$ cat config.mk
export PLATFORM = ihp-sg13g2
export DESIGN_NAME = fetch_seq_ctrl
export DESIGN_NICKNAME = d
export VERILOG_FILES = /design/src/rtl/fetch_pkg.sv /design/src/rtl/fetch_bundle_q.sv /design/src/rtl/fetch_seq_ctrl.sv
export SDC_FILE = /design/constraint.sdc
export NUM_CORES = 1
export LEC_CHECK = 0
export BUFFER_PORTS_ARGS = -buffer_cell sg13g2_buf_4
export CAP_MARGIN = 20
export CORE_UTILIZATION = 55
export CTS_BUF_LIST = sg13g2_buf_16
export CTS_CLUSTER_DIAMETER = 40
export DETAILED_ROUTE_END_ITERATION = 10
export PLACE_DENSITY = 0.83
export SYNTH_ARGS = -nofsm -noshare
export SYNTH_HDL_FRONTEND = slang
export SYNTH_SLANG_ARGS = --single-unit
$ cat constraint.sdc
create_clock -name clk -period 1.5 [get_ports clk]
set_input_delay 0.375 -clock clk [delete_from_list [all_inputs] [get_ports clk]]
set_output_delay 0.375 -clock clk [all_outputs]
set_load 0.01 [all_outputs]
$ cat src/rtl/fetch_pkg.sv
// Shared types for the fetch sequencer: controller states and the packed
// 4-wide bundle carried from fetch to decode.
package fetch_pkg;

    localparam int FETCH_WIDTH = 4;
    localparam int PC_W        = 16;
    localparam int BUNDLE_W    = 196;

    typedef enum logic [1:0] {
        IDLE  = 2'd0,
        RUN   = 2'd1,
        FLUSH = 2'd2
    } fetch_state_e;

    typedef struct packed {
        logic [63:0] pc;
        logic [63:0] inst;
        logic [63:0] recv_pc;
        logic [3:0]  pred;
    } bundle_t;

    // Sequential fetch advances by one bundle; wraps naturally at 2^16.
    function automatic logic [PC_W-1:0] seq_next_pc(input logic [PC_W-1:0] pc);
        return pc + PC_W'(FETCH_WIDTH);
    endfunction

endpackage

$ cat src/rtl/fetch_bundle_q.sv
// Two-entry FIFO of fetch bundles. Entry 0 is always the head; freed or
// cleared entries are zeroed so the decode-facing fields read 0 when empty.
module fetch_bundle_q
    import fetch_pkg::*;
(
    input  logic        clk,
    input  logic        rst,
    input  logic        clear,
    input  logic        push,
    input  logic        pop,
    input  bundle_t     din,
    output bundle_t     head,
    output logic [1:0]  count
);

    bundle_t ent0;
    bundle_t ent1;
    logic [1:0] cnt;

    always_ff @(posedge clk) begin
        if (rst || clear) begin
            ent0 <= '0;
            ent1 <= '0;
            cnt  <= 2'd0;
        end else begin
            case ({push, pop})
                2'b10: begin
                    if (cnt == 2'd0) begin
                        ent0 <= din;
                        cnt  <= 2'd1;
                    end else if (cnt == 2'd1) begin
                        ent1 <= din;
                        cnt  <= 2'd2;
                    end
                end
                2'b01: begin
                    if (cnt != 2'd0) begin
                        ent0 <= ent1;
                        ent1 <= '0;
                        cnt  <= cnt - 2'd1;
                    end
                end
                2'b11: begin
                    // Simultaneous push/pop keeps occupancy; the new bundle lands
                    // behind whatever remains after the head leaves.
                    if (cnt == 2'd2) begin
                        ent0 <= ent1;
                        ent1 <= din;
                    end else begin
                        ent0 <= din;
                        ent1 <= '0;
                        cnt  <= 2'd1;
                    end
                end
                default: begin
                end
            endcase
        end
    end

    assign head  = ent0;
    assign count = cnt;

endmodule

$ cat src/rtl/fetch_seq_ctrl.sv
// Fetch-to-decode sequencer: owns the fetch PC, selects the next PC and
// buffers bundles in a 2-entry queue ahead of the decoder.
//
// state | meaning
// IDLE  | one cycle after reset, no fetch
// RUN   | fetching and enqueuing bundles
// FLUSH | one-cycle bubble after a redirect
module fetch_seq_ctrl
    import fetch_pkg::*;
#(
    parameter logic [15:0] RESET_PC    = 16'h0000,
    parameter int          STALL_CNT_W = 16
) (
    input  logic                   clk,
    input  logic                   rst,
    input  logic                   bundle_vld,
    input  logic [63:0]            pc_in,
    input  logic [63:0]            inst_in,
    input  logic [63:0]            recv_pc_in,
    input  logic [3:0]             pred_in,
    input  logic                   jmp_vld,
    input  logic [15:0]            jmp_addr,
    input  logic                   brnch_taken,
    input  logic [15:0]            brnch_addr,
    input  logic                   mispred_vld,
    input  logic [15:0]            mispred_pc,
    input  logic                   dec_rdy,
    output logic [15:0]            fetch_pc,
    output logic                   dec_vld,
    output logic [63:0]            pc_to_dec,
    output logic [63:0]            inst_to_dec,
    output logic [63:0]            recv_pc_to_dec,
    output logic [3:0]             pred_result_to_dec,
    output logic                   fetch_stall,
    output logic [STALL_CNT_W-1:0] stall_cnt
);

    fetch_state_e state;
    bundle_t      q_din;
    bundle_t      q_head;
    logic [1:0]   q_count;
    logic         deq;
    logic         enq;
    logic         room;
    logic         q_pop;
    logic [15:0]  taken_pc;

    assign dec_vld = (q_count != 2'd0);
    assign deq     = dec_vld && dec_rdy;
    assign room    = (q_count != 2'd2) || deq;
    assign enq     = (state == RUN) && bundle_vld && !mispred_vld && room;
    // A redirect empties the queue on the same edge, so any dequeue is moot.
    assign q_pop   = deq && !mispred_vld;

    assign fetch_stall = (state != RUN) || ((q_count == 2'd2) && !deq);

    assign taken_pc = jmp_vld     ? jmp_addr   :
                      brnch_taken ? brnch_addr :
                                    seq_next_pc(fetch_pc);

    always_comb begin
        q_din         = '0;
        q_din.pc      = pc_in;
        q_din.inst    = inst_in;
        q_din.recv_pc = recv_pc_in;
        q_din.pred    = pred_in;
    end

    fetch_bundle_q u_bundle_q (
        .clk   (clk),
        .rst   (rst),
        .clear (mispred_vld),
        .push  (enq),
        .pop   (q_pop),
        .din   (q_din),
        .head  (q_head),
        .count (q_count)
    );

    always_ff @(posedge clk) begin
        if (rst) begin
            state     <= IDLE;
            fetch_pc  <= RESET_PC;
            stall_cnt <= '0;
        end else begin
            if (mispred_vld) begin
                state    <= FLUSH;
                fetch_pc <= mispred_pc;
            end else begin
                case (state)
                    IDLE:    state <= RUN;
                    RUN:     state <= RUN;
                    FLUSH:   state <= RUN;
                    default: state <= IDLE;
                endcase
                if (enq) begin
                    fetch_pc <= taken_pc;
                end
            end

            if (fetch_stall && !(&stall_cnt)) begin
                stall_cnt <= stall_cnt + 1'b1;
            end
        end
    end

    assign pc_to_dec          = q_head.pc;
    assign inst_to_dec        = q_head.inst;
    assign recv_pc_to_dec     = q_head.recv_pc;
    assign pred_result_to_dec = q_head.pred;

endmodule

==> results of run 1 <==
## per-layer routing
layer,vias up,routed length (um),track usage [%]
Metal1,9839,-,-
Metal2,9829,53500,39.9
Metal3,1129,43600,23.1
Metal4,21,6530,0.849
Metal5,-,105,0
## flip-flops by register name, summed over array words and instances (netlist names)
signal and count:
u_bundle_q.count 2, u_bundle_q.ent1 196, u_bundle_q.head 196, stall_cnt 16, fetch_pc 16, state 2
## synthesized netlist by cell type
cell and number:
sg13g2_nor4_1 7, sg13g2_inv_1 212, sg13g2_nand3b_1 2, sg13g2_dfrbpq_1 428
sg13g2_and3_1 4, sg13g2_o21ai_1 423, sg13g2_or2_1 3, sg13g2_buf_4 19
sg13g2_nor3_2 1, sg13g2_a22oi_1 13, sg13g2_a21o_1 8, sg13g2_nand2_1 413
sg13g2_xnor2_1 4, sg13g2_nand2b_1 9, sg13g2_nand4_1 5, sg13g2_a221oi_1 6
sg13g2_mux2_1 7, sg13g2_buf_8 3, sg13g2_xor2_1 3, sg13g2_nor2_2 1
sg13g2_a21oi_1 423, sg13g2_nor2_1 21, sg13g2_or3_1 1, sg13g2_buf_1 77
sg13g2_buf_2 100, sg13g2_nor4_2 1, sg13g2_and2_1 9, sg13g2_nand3_1 21
sg13g2_tiehi 1, sg13g2_and4_1 6, sg13g2_inv_2 1, sg13g2_nor2b_1 11
sg13g2_nor3_1 14
## area by class of cell
cell class | count | area, um2
multi-input cells | 1416 | 12400
repair buffers | 815 | 10900
clock inverters | 57 | 494
clock buffers | 122 | 5530
inverters | 213 | 1160
tie cells | 428 | 3110
flip-flops and latches | 428 | 21000
fillers | 2057 | 10400
## worst max path at each step
stage | slack [ns] | cells past startpoint | to | startpoint
finish | 0.05 | 10 | u_bundle_q.head[51] | u_bundle_q.count[1]
global route | -0.02 | 8 | u_bundle_q.head[19] | u_bundle_q.count[1]
CTS | 0.03 | 5 | fetch_stall | state[1]
detailed placement | -0.19 | 10 | u_bundle_q.head[51] | bundle_vld
global placement | -0.1 | 9 | u_bundle_q.ent1[121] | dec_rdy
floorplan | 0.11 | 10 | u_bundle_q.head[100] | mispred_vld
## placed cells by master (no fill, tap or decap), drive strengths merged, types with 5 or more instances in the layout
cell type	count
dfrbpq	428
buf	937
nor2b	11
nor3	15
nand2b	9
a21o	8
nand2	413
a221oi	6
nand4	5
mux2	7
and4	6
a21oi	423
o21ai	423
inv	270
a22oi	13
nor2	22
and2	9
tiehi	428
nor4	8
nand3	21
## worst register-to-register path: cells and delay by family, from the launching register on
| family | cells | stage delay, ns |
|---|---|---|
| flops | 1 | 0.22 |
| compound gates | 3 | 0.30 |
| buf+inv | 5 | 0.51 |
| simple gates | 2 | 0.30 |
## power by group
part | internal, mW | switching [mW]
registers | 15.6 | 0.0690
logic | 0.693 | 0.845
clock network | 12.0 | 4.89
total | 28.3 | 5.80
## cells by family after synthesis
family | after synthesis | share of synthesized area, %
multiplexers | 7 | 0.350
AND/OR/NAND/NOR | 529 | 11.3
AO/OA/AOI/OAI | 873 | 22.1
other | 1 | 0.0200
buffers and inverters | 412 | 8.19
XOR/XNOR | 7 | 0.280
flip-flops | 428 | 57.8
## metrics by stage
stage          setup TNS, ns  instances
2_1_floorplan              0       2684
3_3_place_gp           -4.27       3297
3_5_place_dp          -12.42       3299
4_1_cts                    0       3478
5_1_grt              -0.0751       3479
6_report                   0       3479
## repair_timing
item | CTS | global route
endpoints found under the hold margin | 0 | 0
setup buffers | 0 | 2
pin swaps | 0 | 2
setup endpoints to repair | 14 | 50
resized for setup | 6 | 8
==> impl_summary.md, run 1 <==
Run
The tool flagged a number of max-cap violations equal to 0.

Routing
After detailed routing, the average wire length per cell comes to 29.8 um. After detailed routing, the number of remaining DRC violations is 0. The first detailed-routing pass ran for 5 iterations. In the routed layout, each cell is associated on average with a via count of 5.98. The final route contains 20800 vias.

The count of nets left with antenna violations once routing finished came out at 0. The first routing iteration left 1665 violations. The total routed wirelength is 104000 um.

Floorplan
The x dimension of the die is 292 um. The effective utilization at floorplan is 55.9%. The floorplan die area is 85200 um2.

The area of the core is 64900 um2. The die span in y is 292 um. The number of tap cells added at floorplan is 0. In this run the core area contains 67 standard-cell rows. Pin placement for this block handled 481 I/O pins.

STA
Setup violations remaining at the end of the flow were counted as 0. At the pin with the least slew margin, the transition time is 0.341 ns. Across all hold checks on the routed design, the worst slack comes to 0.219 ns. Setup repair after global routing could not meet its margin everywhere. The maximum achievable frequency is 0.688 GHz. Measured against its own limit, the worst slew margin works out to 86.4%. The count of endpoints failing hold in the final timing report was 0. Once routing completed, OpenROAD measured the worst setup slack at 0.0462 ns.

The number of max-slew violations in the final report is 0. For the final database, setup skew stands at 0.00799 ns. The minimum period implied by the final worst setup slack is 1.45 ns. The number of max-fanout violations in the final report was 1. Dividing the final minimum period by the clock period gives 96.9%.

Logic synthesis
The post-synthesis cell area is 36300 um2. After synthesis, the netlist uses 33 different library cells. The most area-hungry cell type in the Yosys netlist is sg13g2_dfrbpq_1. The number of instances in the synthesized netlist is 2257. For this run, the number of Yosys warnings is 1. Sequential cells were found to cover 57.8% of the synthesized design area. The mean cell area of the mapped netlist is 16.1 um2.

After synthesis, the cell types taking the most area are sg13g2_dfrbpq_1 (58%), sg13g2_a21oi_1 (11%), sg13g2_o21ai_1 (11%). The register bit total from synthesis is 428. The top cell type by area accounts for 57.8% of the synthesized area.

Hold path
The path class of the tightest hold or removal check is in2reg. Counting instances, the worst hold path has a depth of 3. For hold timing, the worst endpoint is u_bundle_q.head[80].

The worst hold path startpoint is inst_in[12].

Setup path
The start of the worst register-to-register path is u_bundle_q.count[1]. Among the stages of the critical path, the cell type that occurs most often is sg13g2_buf_8. The slowest library cell on the worst path is sg13g2_dfrbpq_2. The top cell family by delay on the critical path is buffers and inverters. Traced cell by cell, the critical path runs through or2_1, and3_1, buf_1, a21o_1, buf_8, buf_16, buf_8, buf_2, o21ai_1, a21oi_1. The worst register-to-register path has a setup slack of 0.05 ns. The delay of the slowest cell on the worst path is 0.22 ns. The critical setup path kind is reg2reg. Data on the critical path arrives at its endpoint at 1.65 ns. STA classifies the critical path startpoint as a flop.

The capture instance of the worst register-to-register path is u_bundle_q.head[51]. The worst setup path is captured at a flop. Together, buffers and inverters on the worst path number 5. Of all nets on the critical path, the largest fanout is 8. The depth of the most critical reg-to-reg path is 10.

The required time of the worst setup path is 1.70 ns.

Pwr
The sum of internal, switching and leakage power is 34.1 mW. The power density relative to cell area is 626 nW/um2. The static power due to leakage is 1240 nW. The worst ir drop on vdd is 22.8 mV.

Clock tree
The total clock buffers created by CTS is 105. No sink is reached through more buffers than the 3 on the longest clock path. The number of H-tree branching levels is 4. The clock transition at the registers of the reported paths is 0.02 ns. Hold repair after CTS inserted 0 buffers. The insertion delay of the later-clocked pin in the worst-skew pair is 0.33 ns. The CTS tree is done.

CTS saw 428 sinks. The cell sitting at the root of the clock tree is a sg13g2_buf_16.

Placement
The final HPWL from detailed placement is 75100 um. The number of port buffers is 480. The final weighted congestion in routability-driven placement is 0.621. Once placement finished, the instance area stood at 48400 um2. Timing analysis after detailed placement gives a worst setup slack of -0.186 ns.

Status
The final reports fail on max-fanout violations. The run finished, with violations left.

Global routing
The combined global-route utilization of all metal layers is 15.5%. After global routing the overflow that remains totals 0. The first global-routing pass estimated 155000 um of wire. The number of global-route vias before repair is 20500.

The pin count of the biggest net entering global routing is 17. The initial antenna violation count came to 0.

Final layout
The number of antenna diodes in the final layout is 0. The post-synthesis to final-layout area growth is 50.2%. For this run, the share of the core covered by cells in the final layout is 84.0%. The number of nets in the layout is 3658. The post-route netlist has 23.8% of its cells at a drive strength greater than 1. With fillers left out, the area of the finished cells amounts to 54500 um2.
Note: power is estimated with default switching activity, not from simulation.
==> run 2: changes to the inputs <==
--- a/config.mk
+++ b/config.mk
@@ -7,11 +7,11 @@
 export LEC_CHECK = 0
 export BUFFER_PORTS_ARGS = -buffer_cell sg13g2_buf_4
 export CAP_MARGIN = 20
-export CORE_UTILIZATION = 55
+export CORE_UTILIZATION = 50
 export CTS_BUF_LIST = sg13g2_buf_16
 export CTS_CLUSTER_DIAMETER = 40
 export DETAILED_ROUTE_END_ITERATION = 10
-export PLACE_DENSITY = 0.83
+export PLACE_DENSITY = 0.8
 export SYNTH_ARGS = -nofsm -noshare
 export SYNTH_HDL_FRONTEND = slang
 export SYNTH_SLANG_ARGS = --single-unit
==> constraint.sdc (replaced) <==
create_clock -name clk -period 1.2 [get_ports clk]
set_input_delay 0.3 -clock clk [delete_from_list [all_inputs] [get_ports clk]]
set_output_delay 0.3 -clock clk [all_outputs]
set_load 0.01 [all_outputs]
==> run 2 against run 1 <==
The run ends with max-fanout violations, negative setup slack unresolved. Via count grew 20%. Sequential cell count is the same. Worst hold slack lost 0.079 ns. Critical endpoint is now u_bundle_q.ent1[90].
==> impl_summary.md, run 2 (synthesis gave the netlist of run 1 again) <==
Status
The run finished, with violations left. The checks that failed: max-fanout violations, negative setup slack.

Placement
The final weighted congestion in routability-driven placement is 0.592 (-4.6%). The final HPWL from detailed placement was 76400 um (+1.8%). The number of port buffers was 480 (unchanged). The cell count after placement is 3333 (+1.0%).

Setup path
The depth of the most critical reg-to-reg path is 10 (unchanged). The worst-case register-to-register setup slack was -0.35 ns (-0.40 ns). In this run the critical register-to-register path is launched from u_bundle_q.count[1]. The delay of the slowest cell on the worst path is 0.20 ns (-0.02 ns).

The setup path with the least slack is of type reg2reg. The capture instance of the worst register-to-register path is u_bundle_q.ent1[90]. The required time of the worst setup path is 1.37 ns (-0.33 ns). The worst-path maximum fanout came to 8 (unchanged). The endpoint class of the critical path is a flop. The data arrival time at the worst-slack endpoint is 1.72 ns (+0.07 ns).

The sort of element at the start of the critical path is a flop. The critical path buffer and inverter count was 6 (+1). The slowest library cell on the worst path is sg13g2_dfrbpq_1. The top cell family by delay on the critical path is buffers and inverters. The signal on the critical path passes through buf_8, nand3_1, o21ai_1, nand4_1, buf_2, buf_8, buf_16, buf_2, buf_16, o21ai_1.

Pwr
The static power due to leakage is 1330 nW (+7.9%). The sum of internal, switching and leakage power was 43.9 mW (+29%). The power density relative to cell area came to 678 nW/um2 (+8.3%). The worst ir drop on vdd is 14.0 mV (-39%).

Global routing
The number of global-route vias before repair is 22300 (+8.9%). The combined global-route utilization of all metal layers was 17.4% (+1.9 points). The initial antenna violation count is 0 (unchanged). The sum of overflow across all layers after global routing is 0 (unchanged). The pin count of the biggest net entering global routing was 17 (unchanged).

The wire length of the first global-routing pass came to 186000 um (+20%).

Clock tree
The insertion delay of the later-clocked pin in the worst-skew pair is 0.33 ns (about the same). The total clock buffers created by CTS is 99 (-5.7%). TritonCTS built the clock tree. The buffer depth of the longest clock path is 3 (unchanged). The library cell used as clock root buffer is sg13g2_buf_16. The total number of clock tree sinks is 428 (unchanged). The clock transition at the registers of the reported paths came to 0.03 ns (about the same). The number of H-tree branching levels is 4 (unchanged).

Routing
The total routed wirelength is 152000 um (+46%). The ratio of routed vias to standard cells is 6.90 (+15%). The remaining number of nets flagged by the antenna check after routing is 0 (unchanged).

The number of remaining DRC errors is 0 (unchanged). The number of violations reported at the end of detailed-routing iteration 0 was 3536 (+110%). The routed wirelength normalized by instance count is 41.9 um (+40%). The number of optimization iterations in the first detailed-route pass is 6 (+1).

The vias after detailed routing came to 25000 (+20%).

Final layout
The final standard cell count with taps included and fillers excluded is 3624 (+4.2%). The total of fill cells in the finished design is 1459 (-29%). The fraction of layout cells with a size suffix above 1 is 41.5% (+18 points). The library cell used most frequently in the layout, excluding fill and tap cells, is sg13g2_buf_4. The diode insertion count for antenna repair was 0 (unchanged). The number of nets in the layout is 3800 (+3.9%). Relative to the synthesized area, the layout overhead comes to 78.5%. The final cell utilization of the core is 91.1% (+7.1 points). The library cells used most frequently in the layout, excluding fill and tap cells, are sg13g2_buf_4 (493), sg13g2_tiehi (428), sg13g2_dfrbpq_1 (424).

Floorplan
The effective utilization at floorplan is 51.0% (-4.9 points). The area of the core was 71100 um2 (+9.6%). The x dimension of the die is 304 um (+4.3%). The count of boundary I/O pins is 481 (unchanged). The die span in y is 304 um (+4.3%). The total number of placement rows is 70 (+4.5%). The number of tap cells added at floorplan was 0 (unchanged).

The floorplan die area came to 92700 um2 (+8.8%).

STA
The minimum period implied by the final worst setup slack is 1.55 ns (+0.0964 ns). The number of max-fanout violations in the final report is 1 (unchanged). The total negative setup slack is -85.97 ns (-85.97 ns). The post-route clock skew is 0.00958 ns (+0.00159 ns).

The number of endpoints failing setup at the final stage is 427 (+427). The max-slew headroom at the worst pin came to 81.4% (-5.0 points). Setup repair after global routing could not meet its margin everywhere. The count of endpoints failing hold in the final timing report is 0 (unchanged). The share of the cycle needed by the critical path after routing was 129% (+32 points). The slew at the pin closest to its max-slew limit is 0.467 ns (+0.126 ns). The maximum achievable frequency is 0.645 GHz (-6.2%). The number of max-slew violations in the final report is 0 (unchanged).

The final critical-path setup slack is -0.350 ns (-0.396 ns).

Hold path
For hold timing, the worst endpoint is u_bundle_q.head[163]. The worst hold path cell count was 3 (unchanged). In this run the most critical hold path is launched from pc_in[31]. The classification of the worst-slack hold path is in2reg.

Run
The count of maximum capacitance violations is 0 (unchanged).
[run 2: changes by cell type in the layout (fill, tap and decap cells not counted), moves of 35 or more]
cell            change
sg13g2_a21oi_1    -253
sg13g2_a21oi_2    +253
sg13g2_nand2_1    -227
sg13g2_nand2_2    +227
sg13g2_buf_16     +161
sg13g2_buf_8       +57
sg13g2_buf_1       -35
[run 2: timing repair]
action | CTS | global route
gates resized for setup | 708 | 262
setup buffers | 58 | 69
gates cloned | 0 | 0
hold buffers | 0 | 0
pin swaps | 134 | 138
endpoints found under the setup margin | 406 | 424
[run 2: worst min-delay path, stage by stage]
cell            delay, ns
sg13g2_buf_4         0.06
sg13g2_nand2_2       0.03
sg13g2_a21oi_2       0.04
[run 2: final cells by class]
cell class | count | area, um2 | area share [%]
Clock buffer | 120 | 5440 | 8.40
Inverter | 213 | 1170 | 1.81
Clock inverter | 56 | 472 | 0.728
Sequential cell | 428 | 21000 | 32.4
Timing Repair Buffer | 963 | 18900 | 29.2
Tie cell | 428 | 3110 | 4.79
Multi-Input combinational cell | 1416 | 14700 | 22.7
[run 2: worst max-delay path by stage]
stage,start,end,slack [ns],depth (start not counted)
3_3_place_gp,bundle_vld,u_bundle_q.head[169],-0.25,10
4_1_cts,u_bundle_q.count[0],fetch_stall,-0.13,7
2_1_floorplan,stall_cnt[2],stall_cnt[12],-0.08,7
6_report,u_bundle_q.count[1],u_bundle_q.ent1[90],-0.35,10
3_5_place_dp,bundle_vld,u_bundle_q.head[112],-0.29,10
5_1_grt,u_bundle_q.count[0],u_bundle_q.ent1[90],-0.39,11
[run 2: per-stage QoR]
step           hold slack, ns  area, um2  setup slack (ns)
4_1_cts                0.0825      61900            -0.127
3_3_place_gp            0.273      49700            -0.252
6_report                0.140      64800            -0.350
3_5_place_dp            0.278      49700            -0.294
5_1_grt                0.0750      64800            -0.395
2_1_floorplan           0.263      41200           -0.0812
[run 2: where the power goes]
group          total [mW]  internal (mW)  switching (mW)
combinational        2.96           1.43            1.52
sequential           19.6           19.5          0.0878
clock                21.4           14.8            6.58
total                43.9           35.7            8.19
[run 2: per-layer routing]
metal	up-vias	GRT usage (%)	share of wire, %	wire length [um]
Metal4	82	2.51	14	21900
Metal1	10100	-	-	-
Metal2	12300	46.4	49	74800
Metal5	-	0	0.50	766
Metal3	2486	23.4	36	54300
==> run 3: changes to the inputs <==
--- a/config.mk
+++ b/config.mk
@@ -6,12 +6,14 @@
 export NUM_CORES = 1
 export LEC_CHECK = 0
 export BUFFER_PORTS_ARGS = -buffer_cell sg13g2_buf_4
-export CAP_MARGIN = 20
+export CAP_MARGIN = 25
 export CORE_UTILIZATION = 50
 export CTS_BUF_LIST = sg13g2_buf_16
 export CTS_CLUSTER_DIAMETER = 40
 export DETAILED_ROUTE_END_ITERATION = 10
+export HOLD_SLACK_MARGIN = 0.03
 export PLACE_DENSITY = 0.8
+export REMOVE_ABC_BUFFERS = 1
 export SYNTH_ARGS = -nofsm -noshare
 export SYNTH_HDL_FRONTEND = slang
 export SYNTH_SLANG_ARGS = --single-unit
==> run 3 against run 2 <==
The flow still finishes with violations (max-fanout violations, negative setup slack). Register-to-register slack gained 0.08 ns. First-iteration DRC count shrank 34%. Wire length shrank 20%. Clock-buffer cell count shrank 2. Critical path type unchanged. Largest power group unchanged.
==> impl_summary.md, run 3 (synthesis gave the netlist of run 1 again) <==
Global routing
The combined global-route utilization of all metal layers came to 14.6% (-2.8 points). The number of global-route vias before repair is 20700 (-7.1%). The wire length of the first global-routing pass is 159000 um (-15%).

The initial antenna violation count is 0 (unchanged). The sum of overflow across all layers after global routing came to 0 (unchanged). The pin count of the biggest net entering global routing is 17 (unchanged).

Final layout
The fraction of layout cells with a size suffix above 1 came to 34.2% (-7.3 points). The total of fill cells in the finished design came to 2050 (+41%). In the layout the commonest cells are sg13g2_buf_4 (528), sg13g2_tiehi (428), sg13g2_dfrbpq_1 (426).

The diode insertion count for antenna repair is 0 (unchanged). The library cell used most frequently in the layout, excluding fill and tap cells, is sg13g2_buf_4. The number of nets in the layout is 3757 (-1.1%). The final standard cell count with taps included and fillers excluded is 3580 (-1.2%).

Compared with the post-synthesis result, the final layout area differs by 64.2%.

Setup path
The required time of the worst setup path was 1.39 ns (+0.02 ns). The delay of the slowest cell on the worst path is 0.19 ns (about the same). The worst register-to-register path begins at state[0].

STA classifies the critical path startpoint as a flop. Broken down by cell family, the worst path's largest delay share belongs to buffers and inverters. Traced cell by cell, the critical path runs through nand3b_1, buf_2, buf_8, o21ai_1, a21oi_2, buf_8, buf_2, buf_16, buf_1, nand2_1, o21ai_1. The worst-path maximum fanout is 8 (unchanged). The depth of the most critical reg-to-reg path was 11 (+1). The data arrival time at the worst-slack endpoint was 1.66 ns (-0.06 ns). Among all stages on the critical path, the largest delay is contributed by sg13g2_dfrbpq_1. The critical path in this run is classified as reg2reg.

The worst register-to-register path ends at u_bundle_q.ent1[127]. The critical path buffer and inverter count is 6 (unchanged). The worst setup path is captured at a flop. The worst-case register-to-register setup slack is -0.27 ns (+0.08 ns).

Pwr
The static power due to leakage is 1470 nW (+11%). The power density relative to cell area is 718 nW/um2 (+5.8%). The worst ir drop on vdd is 26.0 mV (+86%). The sum of internal, switching and leakage power is 42.8 mW (-2.6%).

Floorplan
The number of tap cells added at floorplan came to 0 (unchanged). The x dimension of the die was 304 um (unchanged). The floorplan die area is 92700 um2 (unchanged). The area of the core came to 71100 um2 (unchanged). The count of boundary I/O pins is 481 (unchanged). The die span in y is 304 um (unchanged).

The total number of placement rows is 70 (unchanged). The effective utilization at floorplan is 51.0% (unchanged).

Clock tree
The clock transition at the registers of the reported paths is 0.02 ns (about the same). The number of H-tree branching levels is 4 (unchanged). The buffer depth of the longest clock path is 3 (unchanged).

The total number of clock tree sinks is 428 (unchanged). The quantity of hold-fixing buffers added after cts is 0 (unchanged). The insertion delay of the later-clocked pin in the worst-skew pair is 0.33 ns (about the same). The total clock buffers created by CTS was 103 (+4.0%).

The CTS tree is done. In this run the clock root is driven by a sg13g2_buf_16.

Routing
The total routed wirelength is 121000 um (-20%). The number of violations reported at the end of detailed-routing iteration 0 was 2347 (-34%). The ratio of routed vias to standard cells was 6.19 (-10%). The number of remaining DRC errors is 0 (unchanged).

The routed wirelength normalized by instance count is 33.7 um (-19%). The vias after detailed routing is 22200 (-11%). The remaining number of nets flagged by the antenna check after routing came to 0 (unchanged). The number of optimization iterations in the first detailed-route pass is 5 (-1).

STA
The maximum achievable frequency is 0.681 GHz (+5.6%). The post-route clock skew is 0.0107 ns (+0.00116 ns). The max-slew headroom at the worst pin is 88.6% (+7.2 points). The number of max-fanout violations in the final report is 1 (unchanged). The count of endpoints failing hold in the final timing report is 0 (unchanged). The hold slack is 0.138 ns (-0.00141 ns). The slew at the pin closest to its max-slew limit is 0.285 ns (-0.181 ns).

The total negative setup slack was -64.57 ns (+21.40 ns). The number of max-slew violations in the final report came to 0 (unchanged). Setup repair after global routing could not meet its margin everywhere.

The number of endpoints failing setup at the final stage is 418 (-2.1%). The final critical-path setup slack is -0.269 ns (+0.0816 ns). The share of the cycle needed by the critical path after routing was 122% (-6.8 points). The minimum period implied by the final worst setup slack is 1.47 ns (-0.0816 ns).

Hold path
The destination of the worst hold path is fetch_pc[2]. The worst hold path cell count was 3 (unchanged). The classification of the worst-slack hold path is in2reg. The worst hold path startpoint is mispred_pc[2].

Status
The final reports fail on max-fanout violations, negative setup slack. The run finished, with violations left.

Placement
The cell count after placement is 3349 (+0.48%). The number of port buffers is 480 (unchanged). The final weighted congestion in routability-driven placement is 0.594 (+0.35%). The pre-CTS setup slack is -0.469 ns (-0.175 ns). The final HPWL from detailed placement is 76200 um (-0.34%).

Run
The count of maximum capacitance violations was 0 (unchanged).
## run 3: changes by cell type in the layout (fill, tap and decap cells not counted), sizes merged
| cell | previous run | this run |
|---|---|---|
| buf | 1083 | 1034 |
| inv | 269 | 274 |
## run 3: final cells by class
| type | instances | area (um2) | area share (%) |
|---|---|---|---|
| multi-input cells | 1416 | 13700 | 23.0 |
| tie cells | 428 | 3110 | 5.21 |
| repair buffers | 916 | 14800 | 24.9 |
| clock inverters | 61 | 492 | 0.825 |
| inverters | 213 | 1170 | 1.96 |
| flip-flops and latches | 428 | 21000 | 35.2 |
| clock buffers | 118 | 5350 | 8.98 |
## run 3: worst max-delay path by stage
stage	startpoint	to	slack, ns	cells after the start
after floorplan	mispred_vld	u_bundle_q.ent1[0]	-10.63	3
after global placement	dec_rdy	u_bundle_q.ent1[165]	-0.40	9
after detailed placement	dec_rdy	u_bundle_q.ent1[165]	-0.47	9
after CTS	u_bundle_q.count[0]	fetch_stall	-0.15	7
after global routing	state[1]	u_bundle_q.head[20]	-0.35	9
final	state[0]	u_bundle_q.ent1[127]	-0.27	11
## run 3: worst min-delay path, cell delays in order
cell	delay (ns)
sg13g2_buf_4	0.06
sg13g2_nand2_1	0.03
sg13g2_o21ai_1	0.04
## run 3: timing repair
action | in CTS | in global routing
pin swaps | 34 | 145
setup endpoints to repair | 417 | 425
gates resized for setup | 181 | 342
setup buffers | 21 | 37
## run 3: stage by stage
| step | utilization, % | area [um2] |
|---|---|---|
| 6_report | 83.8 | 59600 |
| 5_1_grt | 83.8 | 59600 |
| 4_1_cts | 80.2 | 57000 |
| 3_5_place_dp | 69.9 | 49800 |
| 3_3_place_gp | 69.9 | 49700 |
| 2_1_floorplan | - | 37600 |
## run 3: where the power goes
part	internal [mW]	switching, mW	total (mW)
registers	19.5	0.0749	19.6
logic	1.14	1.25	2.39
clock network	14.5	6.26	20.8
## run 3: layer usage
metal	vias to the layer above	GRT usage, %	wire, um	share of wire, %
Metal1	10000	-	-	-
Metal2	10500	37.0	61200	51
Metal3	1574	21.9	47700	39
Metal4	54	0.848	11500	9.5
Metal5	-	0.0958	389	0.32
